## config.mk

```make
export PLATFORM = asap7
export DESIGN_NAME = multicycle_control_unit
export DESIGN_NICKNAME = d
export VERILOG_FILES = /design/src/rtl/multicycle_control_unit.sv
export SDC_FILE = /design/constraint.sdc
export NUM_CORES = 1
export LEC_CHECK = 0
export ABC_CLOCK_PERIOD_IN_PS = 351
export BUFFER_PORTS_ARGS = -buffer_cell BUFx2_ASAP7_75t_R
export CORE_UTILIZATION = 28
export CORNER = TC
export CTS_BUF_LIST = BUFx16f_ASAP7_75t_R
export CTS_CLUSTER_SIZE = 25
export DETAILED_ROUTE_END_ITERATION = 6
export GPL_TIMING_DRIVEN = 0
export PLACE_DENSITY_LB_ADDON = 0.08
export SYNTH_ARGS = -nofsm -noshare
export SYNTH_HDL_FRONTEND = slang
export SYNTH_SLANG_ARGS = --single-unit
```

## constraint.sdc

```tcl
# times in ps, capacitances in fF
create_clock -name clk -period 351 [get_ports clk]
set_input_delay 52.65 -clock clk [delete_from_list [all_inputs] [get_ports clk]]
set_output_delay 52.65 -clock clk [all_outputs]
set_load 2 [all_outputs]
```

## src/rtl/multicycle_control_unit.sv

```systemverilog
// Multi-cycle control unit: walks each instruction through fetch, decode, execute, memory and
// writeback with a ready-based memory handshake, timeout faulting and flag-conditioned branches.
`timescale 1ns/1ps
module multicycle_control_unit #(
  parameter int unsigned OP_W        = 4,
  parameter int unsigned ALU_FUNC_W  = 4,
  parameter int unsigned MEM_TIMEOUT = 15
) (
  input  logic                  clk,
  input  logic                  reset,
  input  logic                  en,
  input  logic [OP_W-1:0]       instr_op,
  input  logic                  immed_in,
  input  logic                  flag_in,
  input  logic                  flag_z,
  input  logic                  flag_lt,
  input  logic                  flag_gt,
  input  logic                  mem_ready,
  output logic                  ir_load,
  output logic                  pc_inc,
  output logic                  pc_load,
  output logic                  w_en,
  output logic [ALU_FUNC_W-1:0] alu_func,
  output logic                  immed_sel,
  output logic                  flag_en,
  output logic                  mem_sel,
  output logic                  mem_en,
  output logic                  read_write,
  output logic [2:0]            state,
  output logic                  retire,
  output logic                  fault
);

  localparam int unsigned CNT_W = (MEM_TIMEOUT < 1) ? 1 : $clog2(MEM_TIMEOUT + 1);
  localparam logic [CNT_W-1:0] CNT_LIMIT = CNT_W'(MEM_TIMEOUT);
  localparam logic [OP_W+3:0] OP_MAX = 15;

  localparam logic [3:0] OP_JMP = 4'h0;
  localparam logic [3:0] OP_LD  = 4'h8;
  localparam logic [3:0] OP_ST  = 4'h9;
  localparam logic [3:0] OP_BE  = 4'hB;
  localparam logic [3:0] OP_BNE = 4'hC;
  localparam logic [3:0] OP_BLT = 4'hD;
  localparam logic [3:0] OP_BGT = 4'hE;
  localparam logic [3:0] OP_CMP = 4'hF;

  typedef enum logic [2:0] {
    StIdle   = 3'd0,
    StFetch  = 3'd1,
    StDecode = 3'd2,
    StExec   = 3'd3,
    StMem    = 3'd4,
    StWb     = 3'd5,
    StFault  = 3'd7
  } state_e;

  state_e           state_q, state_d;
  logic [3:0]       op_q, op_d;
  logic             imm_q, imm_d;
  logic [CNT_W-1:0] cnt_q, cnt_d, cnt_inc;
  logic [OP_W+3:0]  op_ext;
  logic             op_illegal;
  logic             wait_expired;

  // Widen before comparing so any OP_W works; only the low nibble is ever executed.
  assign op_ext       = {4'b0000, instr_op};
  assign op_illegal   = (op_ext > OP_MAX);
  assign cnt_inc      = cnt_q + CNT_W'(1);
  assign wait_expired = (MEM_TIMEOUT != 0) && !mem_ready && (cnt_inc == CNT_LIMIT);
  assign state        = state_q;

  always_ff @(posedge clk or posedge reset) begin
    if (reset) begin
      state_q <= StIdle;
      op_q    <= '0;
      imm_q   <= 1'b0;
      cnt_q   <= '0;
    end else begin
      state_q <= state_d;
      op_q    <= op_d;
      imm_q   <= imm_d;
      cnt_q   <= cnt_d;
    end
  end

  always_comb begin
    state_d    = state_q;
    op_d       = op_q;
    imm_d      = imm_q;
    cnt_d      = cnt_q;
    ir_load    = 1'b0;
    pc_inc     = 1'b0;
    pc_load    = 1'b0;
    w_en       = 1'b0;
    alu_func   = '0;
    immed_sel  = 1'b0;
    flag_en    = 1'b0;
    mem_sel    = 1'b0;
    mem_en     = 1'b0;
    read_write = 1'b0;
    retire     = 1'b0;
    fault      = 1'b0;

    case (state_q)
      StIdle: begin
        if (en) state_d = StFetch;
      end
      StFetch: begin
        mem_en     = 1'b1;
        read_write = 1'b1;
        if (mem_ready) begin
          ir_load = 1'b1;
          pc_inc  = 1'b1;
          state_d = StDecode;
        end else if (wait_expired) begin
          state_d = StFault;
        end
      end
      StDecode: begin
        op_d    = op_ext[3:0];
        imm_d   = immed_in;
        state_d = op_illegal ? StFault : StExec;
      end
      StExec: begin
        alu_func  = ALU_FUNC_W'(op_q);
        immed_sel = imm_q;
        case (op_q)
          OP_JMP: begin pc_load = 1'b1;     retire = 1'b1; end
          OP_BE:  begin pc_load = flag_z;   retire = 1'b1; end
          OP_BNE: begin pc_load = !flag_z;  retire = 1'b1; end
          OP_BLT: begin pc_load = flag_lt;  retire = 1'b1; end
          OP_BGT: begin pc_load = flag_gt;  retire = 1'b1; end
          OP_CMP: begin flag_en = 1'b1;     retire = 1'b1; end
          OP_LD, OP_ST: state_d = StMem;
          default: begin
            flag_en = flag_in;
            state_d = StWb;
          end
        endcase
      end
      StMem: begin
        mem_en     = 1'b1;
        mem_sel    = 1'b1;
        read_write = (op_q == OP_LD);
        alu_func   = ALU_FUNC_W'(op_q);
        if (mem_ready) begin
          if (op_q == OP_LD) state_d = StWb;
          else               retire  = 1'b1;
        end else if (wait_expired) begin
          state_d = StFault;
        end
      end
      StWb: begin
        w_en     = 1'b1;
        alu_func = ALU_FUNC_W'(op_q);
        retire   = 1'b1;
      end
      StFault: begin
        fault = 1'b1;
      end
      default: begin
        state_d = StFault;
      end
    endcase

    if (retire) state_d = en ? StFetch : StIdle;

    // Ready always wins over the limit: the counter only advances on stalled cycles.
    if ((state_q == StFetch || state_q == StMem) && !mem_ready) cnt_d = cnt_inc;
    if (state_d != state_q && (state_d == StFetch || state_d == StMem)) cnt_d = '0;
  end

endmodule

```

* Yosys cells after proc, flatten, opt, wreduce, memory -nomap -nowiden
Cells that the tools add are included.
** Storage, ports and cells
- Output and inout port bits :: 18
- Logic and storage cells :: 68
- Memories :: 0
- Bits in writable memories :: 0
- Register bits :: 12
- Input port bits :: 13
- Bits in latches :: 0
- Bits in read-only memories :: 0
** Operators by class
- Order comparisons :: 1
- Reductions and logical operators :: 16
- Bitwise logic cells :: 0
- Multiply operators :: 0
- Mux-type cells :: 29
- Div/mod/pow operators :: 0
- Shifts and indexed selects :: 0
- Add/subtract/negate cells :: 1
- Eq/ne operators :: 17
** Operators by type and width (number)
- $eq 4x4->1 const B :: 8
- $mux 3 :: 7
- $pmux 3 s6 :: 1
- $mux 1 :: 13
- $eq 3x3->1 const B :: 4
- $mux 4 :: 3
- $reduce_or 7->1 :: 1
- $eq 3x1->1 const B :: 2
- $eq 3x2->1 const B :: 2
- $pmux 3 s2 :: 1
- $reduce_or 2->1 :: 3
- $reduce_or 6->1 :: 1
- $pmux 1 s5 :: 1
- $add 4x1->4 const B :: 1
- $gt 4x4->1 const B :: 1
- $logic_not 4->1 :: 1
- $pmux 1 s2 :: 2
- $logic_and 1x1->1 :: 3
- $logic_not 3->1 :: 1
- $ne 3x3->1 :: 1
- $pmux 1 s3 :: 1
- $reduce_or 3->1 :: 1
- $logic_not 1->1 :: 2
- $logic_or 1x1->1 :: 2
- $reduce_bool 2->1 :: 1

* Logic depth before layout (Yosys ltp)
Gate-level depths: netlist (run 1).
- Word-level depth :: 11
- Depth in mapped cells :: 8
- Depth with buffers taken out :: 6

* Worst setup path after synthesis (run 1)
Ideal clock, no wire load.
- Path type :: reg2reg
- Start point :: register state_q[1] (netlist: state[1])
- End point :: register cnt_q[0]
- Cell stages (with the launch flop) :: 8
- Slack :: 64.8 ps
- Data arrival time :: 267.1 ps
- Library setup time :: 19.2 ps
- Path buffers :: 2
- Cells stage by stage :: DFFASRHQNx1 > BUFx3 > AND3x1 > BUFx3 > AND2x2 > AO221x1 > AO221x2 > OA31x2
** Between the ends
- Cells in the longest elaborated chain, start to end :: 8
- Elaborated cells between the ends (all ways) :: 26
- Those cells by class :: eq/ne (9); mux (10); reduce/logical (7)
** Ends and longest elaborated chain
- from (decl) :: line 57 : state_e state_q, state_d;
- from (signal assigned) :: line 74 : state_q <= StIdle;
- from (signal assigned) :: line 79 : state_q <= state_d;
- $eq 3x3->1, or another cell as far along :: line 104 : case (state_q)
- $reduce_or 2->1 (no line), or another cell as far along
- $pmux 3 s6 :: line 104
- $mux 3 :: line 166 : if (retire) state_d = en ? StFetch : StIdle;
- $eq 3x1->1 or $eq 3x3->1 (tied branches) :: line 170 : if (state_d != state_q && (state_d == StFetch || state_d == StMem)) cnt_d = '0;
- $logic_or 1x1->1 :: line 170
- $logic_and 1x1->1 :: line 170
- $mux 4 or $reduce_bool 2->1 (tied branches)
- to (signal assigned) :: line 82 : cnt_q <= cnt_d;
- to (decl) :: line 60 : logic [CNT_W-1:0] cnt_q, cnt_d, cnt_inc;
Several ways; a longest one is shown, not always the timed one.
A chain may end at the register's enable or synchronous reset.

* Final worst setup path (run 1)
- Start point :: register state_q[0] (netlist: state[0])
- End point :: output retire
** Between the ends
- Cells in the longest elaborated chain, start to end :: 2
- Elaborated cells between the ends (all ways) :: 4
- Those cells by class :: eq/ne (3); mux (1)
** Ends and longest elaborated chain
- $eq 3x3->1 or $eq 3x2->1 (tied branches) :: line 104
- $pmux 1 s3 (*) :: line 104
- to (decl) :: line 30 : output logic retire,
Every way passes the cells marked *; elsewhere a longest branch is shown, timed or not.

==> results.ini, run 1 <==
[clock_network]
post_cts_resized = 0
h-tree-depth = 1
cts_root_buffer = BUFx16f
cts_hold_buffers = 0
cts.sinks = 12
clk_pin_slew_ps = 8
clock_latency_ps = 35
postCtsSetupBuffers = 0
ctsLongestPathBuffers = 2
cts_made_buffers = 3
cts_tree = built

[route]
m2_length_um = 132
viasPerCell = 5.48
highest_layer = M5
vias = 1210
drtIter0Drc = 9
drc_errors = 0
wl_m4_um = 22
drt_wl_total_um = 327
ant_nets = 0
wl_m3_um = 150
dr.pass1.iters = 3
wl_per_cell_um = 1.48

[status]
outcome = complete, no violations

[finish]
fin_area_um2 = 21.0
diodes = 0
drive_gt1_frac = 0.455
nNetsFinal = 182
area_growth_pct = 33.0
fillers = 305

[global_route]
grt_max_degree = 13
grtUsageTotal = 0.0461
grt_pass1_vias = 1181
global_route.overflow_total = 0
grt_pass1_wl_um = 523

[sta]
setup_viol = 0
hold_violations = 0
rsz0062_at_grt = no
period_minus_slack_ps = 322
fin_tns_setup_ps = 0
skew_ps = 1.31
period_share = 0.918
slew_headroom = 0.673
final_max_slew_viol_count = 0
fmax_mhz = 3100
worst_pin_slew_ps = 105

[synth]
ys_seq_area_frac = 0.288
synthArstFlopShare = 1.00
syn_area_per_cell_um2 = 0.128
synth_seq_cells = 12
synth_top_flop_cell = DFFASRHQNx1
netlist_instances = 123
yosys.area.top_type = DFFASRHQNx1
synth_common_cells = DFFASRHQNx1, NAND2x1, NOR2x1
yosys_warnings = 1
synth_area_leaders = DFFASRHQNx1, NAND2x1, NOR2x1, OAI21x1, OA21x2
ys_types = 29
synth.cell_area_um2 = 15.8
synth_top_area_share = 0.288

[setup_path]
reg2reg_slack_ps = 53
critPathLaunchType = flop
crit_fanout = 10
timing.rr.start = state[0]
arrival_ps = 269
critical_path_class = reg -> out
cp-end-kind = output port
reg2reg_to = cnt_q[3]
worstRegToRegCells = 8
required_ps = 298

[pwr]
leakage_nw = 21.2
totalPowerFinal_w = 0.000111
powerDensity_nw_per_um2 = 5290
vdd_ir_drop_max_mv = 1.97

[die]
core-area_um2 = 54.3
start_util = 0.291
die_h_um = 9.51
die_area_um2 = 90.4
rows = 27
die_w_um = 9.51
io_pins = 31

[job]
max-cap-violations = 0

[placed_design]
placed_area_um2 = 20.0
dp_hpwl_um = 270
gp_congestion = 0.512
io_buffer_count = 30

[hold_path]
min_path_type = in -> async

==> metrics by stage <==
| stage | setup WS [ps] | hold slack, ps | util | instances |
|---|---|---|---|---|
| 2_1_floorplan | 64.8 | 56.3 | - | 134 |
| 5_1_grt | 21.9 | 42.2 | 0.386 | 221 |
| 6_report | 28.9 | 42.3 | 0.386 | 221 |
| 4_1_cts | 27.2 | 42.1 | 0.386 | 221 |
| 3_5_place_dp | 49.5 | 73.4 | 0.369 | 218 |
| 3_3_place_gp | 49.4 | 72.7 | 0.369 | 218 |
==> cells in the final DEF (no fill, tap or decap), drive strengths merged, types with 2 or more instances in the layout <==
| master | instances |
|---|---|
| OAI21 | 8 |
| BUF | 44 |
| OA31 | 4 |
| NAND2 | 12 |
| TIEHI | 12 |
| XNOR2 | 2 |
| AO221 | 4 |
| OR2 | 3 |
| AND3 | 7 |
| AOI211 | 2 |
| NOR2 | 11 |
| AO21 | 5 |
| AND2 | 6 |
| OA21 | 9 |
| DFFASRHQN | 12 |
| OR3 | 6 |
| INV | 13 |
==> cell families (layout without fill, tap and decap cells) <==
family                    count (synthesis)  count (layout)  synth area share
xor gates and xnor gates                  3               3            0.0305
AOI/OAI and AO/OA                        35              35             0.291
other                                     1              12           0.00277
DFF                                      12              12             0.288
buffers and inverters                    24              57             0.111
and+or+nand+nor                          48              48             0.277
==> how the worst max path moves through the flow <==
stage	cells past startpoint	endpoint	start	slack, ps
after floorplan	7	cnt_q[0]	state[1]	65
after global placement	6	cnt_q[0]	mem_ready	49
after detailed placement	6	cnt_q[1]	mem_ready	49
after CTS	6	retire	state[2]	27
after global routing	7	retire	state[0]	22
final	7	retire	state[0]	29
==> state kept, by name, summed over array words and instances (netlist names) <==
register	count
op_q	4
state	3
imm_q	1
cnt_q	4
==> final cells by class <==
class,instances,area (um^2),share of cell area
Multi-Input combinational cell,86,9.45,0.450
Sequential cell,12,4.55,0.217
Timing Repair Buffer,30,2.19,0.104
Tap cell,54,1.57,0.0750
Buffer,11,1.09,0.0521
Clock buffer,3,0.962,0.0458
Inverter,13,0.656,0.0313
Tie cell,12,0.525,0.0250
==> critical path: stages (launching register included) <==
cell and delay, ps:
DFFASRHQNx1 56, BUFx6f 26, NOR2x1 21, AND2x2 31
AO21x1 28, AO21x1 24, BUFx3 23, BUFx2 24
==> routing by layer <==
layer,vias up,GRT usage
M7,-,0
M6,0,0
M5,0,0.0245
M4,23,0.0147
M3,51,0.0869
M2,645,0.100
M1,491,-
==> report_power, final <==
group          internal (W)   total [W]  switching (W)
clock network     0.0000589   0.0000767      0.0000177
registers         0.0000284   0.0000285              0
logic            0.00000249  0.00000590     0.00000340
No activity file was read; power rests on OpenSTA's default activity.
==> inputs of run 2 (changes only) <==
RECOVER_POWER = 100   (was not set)
==> results.ini, run 2 (synthesis results as in run 1) <==
[status]
outcome = complete, no violations

[placed_design]
dp_hpwl_um = 270
io_buffer_count = 30
preCtsSetupSlack_ps = 49.5
gp_congestion = 0.512

[sta]
period_minus_slack_ps = 328
fin_tns_setup_ps = 0
worst_pin_slew_ps = 105
hold_violations = 0
setup_viol = 0
final_max_slew_viol_count = 0
skew_ps = 1.31
period_share = 0.934
setup_slack_ps = 23.1
rsz0062_at_grt = no
fmax_mhz = 3050
slew_headroom = 0.672

[setup_path]
path_buf_inv = 4
critical_path_class = reg -> out
path_delay_family = buffers and inverters
crit_slowest_cell = DFFASRHQNx1
crit_fanout = 10
worstRegToRegCells = 7
critical_path_depth = 7
cp-end-kind = output port
required_ps = 298
arrival_ps = 275
critPathLaunchType = flop
crit_chain = BUFx2 > INVx1 > OR3x1 > OAI21x1 > AO21x1 > BUFx3 > BUFx2
crit_path_max_incr_delay_ps = 58
crit_path_frequent_cell = BUFx2

[pwr]
powerDensity_nw_per_um2 = 5340
leakage_nw = 20.3
p_int_w = 0.0000899
power_frac_seq = 0.256
pwr-share-comb = 0.053
p_switching_w = 0.0000211
p_clk_frac = 0.691
swShare = 0.190
vdd_ir_drop_max_mv = 1.96

[clock_network]
cts_made_buffers = 3
h-tree-depth = 1
cts_tree = built
clk_pin_slew_ps = 8
ctsLongestPathBuffers = 2
cts.sinks = 12
cts_root_buffer = BUFx16f
cts_hold_buffers = 0
post_cts_resized = 0
postCtsSetupBuffers = 0
clock_latency_ps = 35

[finish]
multiInputGateArea_um2 = 9.43
regArea_um2 = 4.55
area_growth_pct = 31.6
final_common_cell = BUFx2
nNetsFinal = 182
final_cell_mix = BUFx2, NAND2x1, DFFASRHQNx1, TIEHIx1
fillers = 305
drive_gt1_frac = 0.437
diodes = 0

[hold_path]
min_path_type = in -> async

[route]
drtIter0Drc = 14
vias = 1202
drc_errors = 0
viasPerCell = 5.44
wl_per_cell_um = 1.48
ant_nets = 0
drt_wl_total_um = 327
dr.pass1.iters = 3

[die]
die_area_um2 = 90.4
rows = 27
die_w_um = 9.51
core-area_um2 = 54.3
io_pins = 31
start_util = 0.291
die_h_um = 9.51

[global_route]
grt_pass1_wl_um = 523
global_route.overflow_total = 0
grt_max_degree = 13
grtUsageTotal = 0.0461
grt_pass1_vias = 1181

[job]
max-cap-violations = 0

[run 2: worst paths after layout]
kind,endpoint,from,slack (ps)
worst min register to register,imm_q,imm_q,73
worst max-delay path,retire,state[1],23
min in group clk,op_q[3],instr_op[3],43
worst max register to register,cnt_q[3],state[1],32
max in group asynchronous,state[0],reset,288
worst min-delay path,op_q[2],reset,42
[run 2: area by class of cell]
cell class              count  area share
multi-input cells          86       0.454
flip-flops and latches     12       0.219
clock buffers               3      0.0463
plain buffers              11      0.0442
tie cells                  12      0.0253
repair buffers             30       0.105
well taps                  54      0.0758
inverters                  13      0.0302
[run 2: routing by layer]
layer  vias up  track usage  wire (um)
M1         491            -          -
M2         639        0.100        132
M3          49       0.0869        150
M4          23       0.0147         22
M5           0       0.0245         22
M6           0            0          0
M7           -            0          0
[run 2: power by group through the flow]
stage	Clock (W)	Sequential, W	Combinational (W)
final	0.0000767	0.0000285	0.00000590
after floorplan	0	0.0000289	0.00000287
after detailed placement	0	0.0000289	0.00000595
after global routing	0.0000788	0.0000284	0.00000631
after global placement	0	0.0000289	0.00000594
after CTS	0.0000772	0.0000285	0.00000595
[run 2: stage by stage]
| stage | area [um^2] | hold slack [ps] | instances | power, W | util |
|---|---|---|---|---|---|
| 6_report | 20.8 | 42.4 | 221 | 0.000111 | 0.382 |
| 5_1_grt | 20.8 | 42.2 | 221 | 0.000114 | 0.382 |
| 4_1_cts | 21.0 | 42.1 | 221 | 0.000112 | 0.386 |
| 3_5_place_dp | 20.0 | 73.4 | 218 | 0.0000348 | 0.369 |
| 3_3_place_gp | 20.0 | 72.7 | 218 | 0.0000348 | 0.369 |
| 2_1_floorplan | 16.3 | 56.3 | 134 | 0.0000317 | - |
[run 2: worst reg2reg max path, stage delays in order, from the launching register on]
cell	delay [ps]
DFFASRHQNx1	58
BUFx2	38
AND3x1	31
BUFx2	29
AND2x2	24
AO221x1	37
AO221x1	49
OA31x2	36
==> inputs of run 3 (changes only) <==
--- a/config.mk
+++ b/config.mk
@@ -12,3 +12,3 @@
 export CTS_BUF_LIST = BUFx16f_ASAP7_75t_R
-export CTS_CLUSTER_SIZE = 25
+export CTS_CLUSTER_SIZE = 20
 export DETAILED_ROUTE_END_ITERATION = 6
--- a/constraint.sdc
+++ b/constraint.sdc
@@ -4,2 +4,2 @@
 set_output_delay 52.65 -clock clk [all_outputs]
-set_load 2 [all_outputs]
+set_load 10 [all_outputs]
==> results.ini, run 3 (synthesis results as in run 1) <==
[setup_path]
worstRegToRegCells = 7
timing.rr.start = state[1]
path_delay_family = buffers and inverters
critical_path_class = reg -> out
required_ps = 298
path_buf_inv = 4
critPathLaunchType = flop
reg2reg_to = cnt_q[2]
arrival_ps = 287
crit_fanout = 7
cp-end-kind = output port
crit_path_max_incr_delay_ps = 52
crit_chain = BUFx2 > INVx1 > OA21x2 > AO21x1 > AO21x1 > BUFx3 > BUFx2
reg2reg_slack_ps = 27
crit_slowest_cell = DFFASRHQNx1

[clock_network]
cts.sinks = 12
cts_tree = built
postCtsSetupBuffers = 0
cts_root_buffer = BUFx16f
cts_made_buffers = 3
clock_latency_ps = 35
clk_pin_slew_ps = 8
post_cts_resized = 0
h-tree-depth = 1
ctsLongestPathBuffers = 2
cts_hold_buffers = 0

[route]
viasPerCell = 5.47
dr.pass1.iters = 3
drtIter0Drc = 13
ant_nets = 0
drc_errors = 0
wl_per_cell_um = 1.49
drt_wl_total_um = 330
vias = 1208

[placed_design]
dp_hpwl_um = 267
gp_congestion = 0.510
io_buffer_count = 30
dp_cells = 218

[sta]
slew_headroom = 0.669
fmax_mhz = 2950
period_share = 0.967
whs_ps = 41.8
skew_ps = 0.992
hold_violations = 0
period_minus_slack_ps = 339
final_max_slew_viol_count = 0
worst_pin_slew_ps = 106
rsz0062_at_grt = no
fin_tns_setup_ps = 0
setup_viol = 0

[pwr]
powerDensity_nw_per_um2 = 5310
vdd_ir_drop_max_mv = 2.17
power_frac_seq = 0.257
p_clk_frac = 0.690
swShare = 0.189
p_switching_w = 0.0000209
leakage_nw = 20.6
totalPowerFinal_w = 0.000111
p_int_w = 0.0000899
pwr-share-comb = 0.053

[global_route]
global_route.overflow_total = 0
grtUsagem4 = 0.0142
grt_pass1_vias = 1176
grtUsageTotal = 0.0456
grt_max_degree = 13
grt_pass1_wl_um = 518
gr-usage-m3 = 0.0883
grtUsagem2 = 0.0993
grt_busiest_layer = M2

[hold_path]
min_path_type = in -> async

[die]
die_h_um = 9.51
io_pins = 31
rows = 27
start_util = 0.291
die_w_um = 9.51
die_area_um2 = 90.4
core-area_um2 = 54.3

[finish]
diodes = 0
fin_util = 0.384
drive_gt1_frac = 0.449
final_cell_mix = BUFx2, NAND2x1, DFFASRHQNx1, TIEHIx1, NOR2x1
nNetsFinal = 182
final_cell_count_no_fill = 221
area_growth_pct = 32.1
final_common_cell = BUFx2

[status]
outcome = complete, no violations

[job]
max-cap-violations = 0

[run 3: cell count changes in the layout (fill, tap and decap cells not counted)]
cell    delta
BUFx3      -1
INVx1      -1
INVx2      +1
AND3x2     +1
BUFx6f     +1
AND3x1     -1
[run 3: how the worst max path moves through the flow]
stage	startpoint	end	slack (ps)	depth (start not counted)
CTS	state[0]	retire	12	7
global placement	mem_ready	cnt_q[0]	50	6
floorplan	state[0]	cnt_q[0]	18	8
detailed placement	mem_ready	cnt_q[1]	49	6
global route	op_q[3]	retire	4	7
finish	op_q[3]	retire	12	7
[run 3: power by group through the flow]
stage / logic (W) / registers [W] / clock network (W)
after floorplan: 0.00000287 / 0.0000289 / 0
after global placement: 0.00000594 / 0.0000289 / 0
after detailed placement: 0.00000595 / 0.0000289 / 0
after CTS: 0.00000595 / 0.0000284 / 0.0000777
after global routing: 0.00000634 / 0.0000284 / 0.0000784
final: 0.00000591 / 0.0000284 / 0.0000765
[run 3: worst register-to-register path, stage by stage (launching register included)]
cell and delay, ps:
DFFASRHQNx1 58, BUFx2 39, AND3x1 32, BUFx2 30, AND2x2 24, AO221x1 37, AO221x1 50, OA31x2 37
[run 3: per-stage QoR]
stage               instance area, um^2  setup WS, ps
finish                             20.9          11.7
global route                       20.9          4.11
CTS                                21.0          11.8
detailed placement                 20.0          49.0
global placement                   20.0          49.6
floorplan                          16.3          17.8
[run 3: layout make-up]
| class | count | area (um^2) |
|---|---|---|
| flip-flops and latches | 12 | 4.55 |
| well taps | 54 | 1.57 |
| repair buffers | 30 | 2.19 |
| multi-input cells | 86 | 9.45 |
| clock buffers | 3 | 0.962 |
| tie cells | 12 | 0.525 |
| inverters | 13 | 0.642 |
| plain buffers | 11 | 0.977 |
| fillers | 296 | 33.5 |
[run 3: layer usage]
metal / routed length, um / vias up
M1: - / 491
M3: 151 / 45
M2: 136 / 650
M7: 0 / -
M4: 20 / 22
M5: 22 / 0
M6: 0 / 0
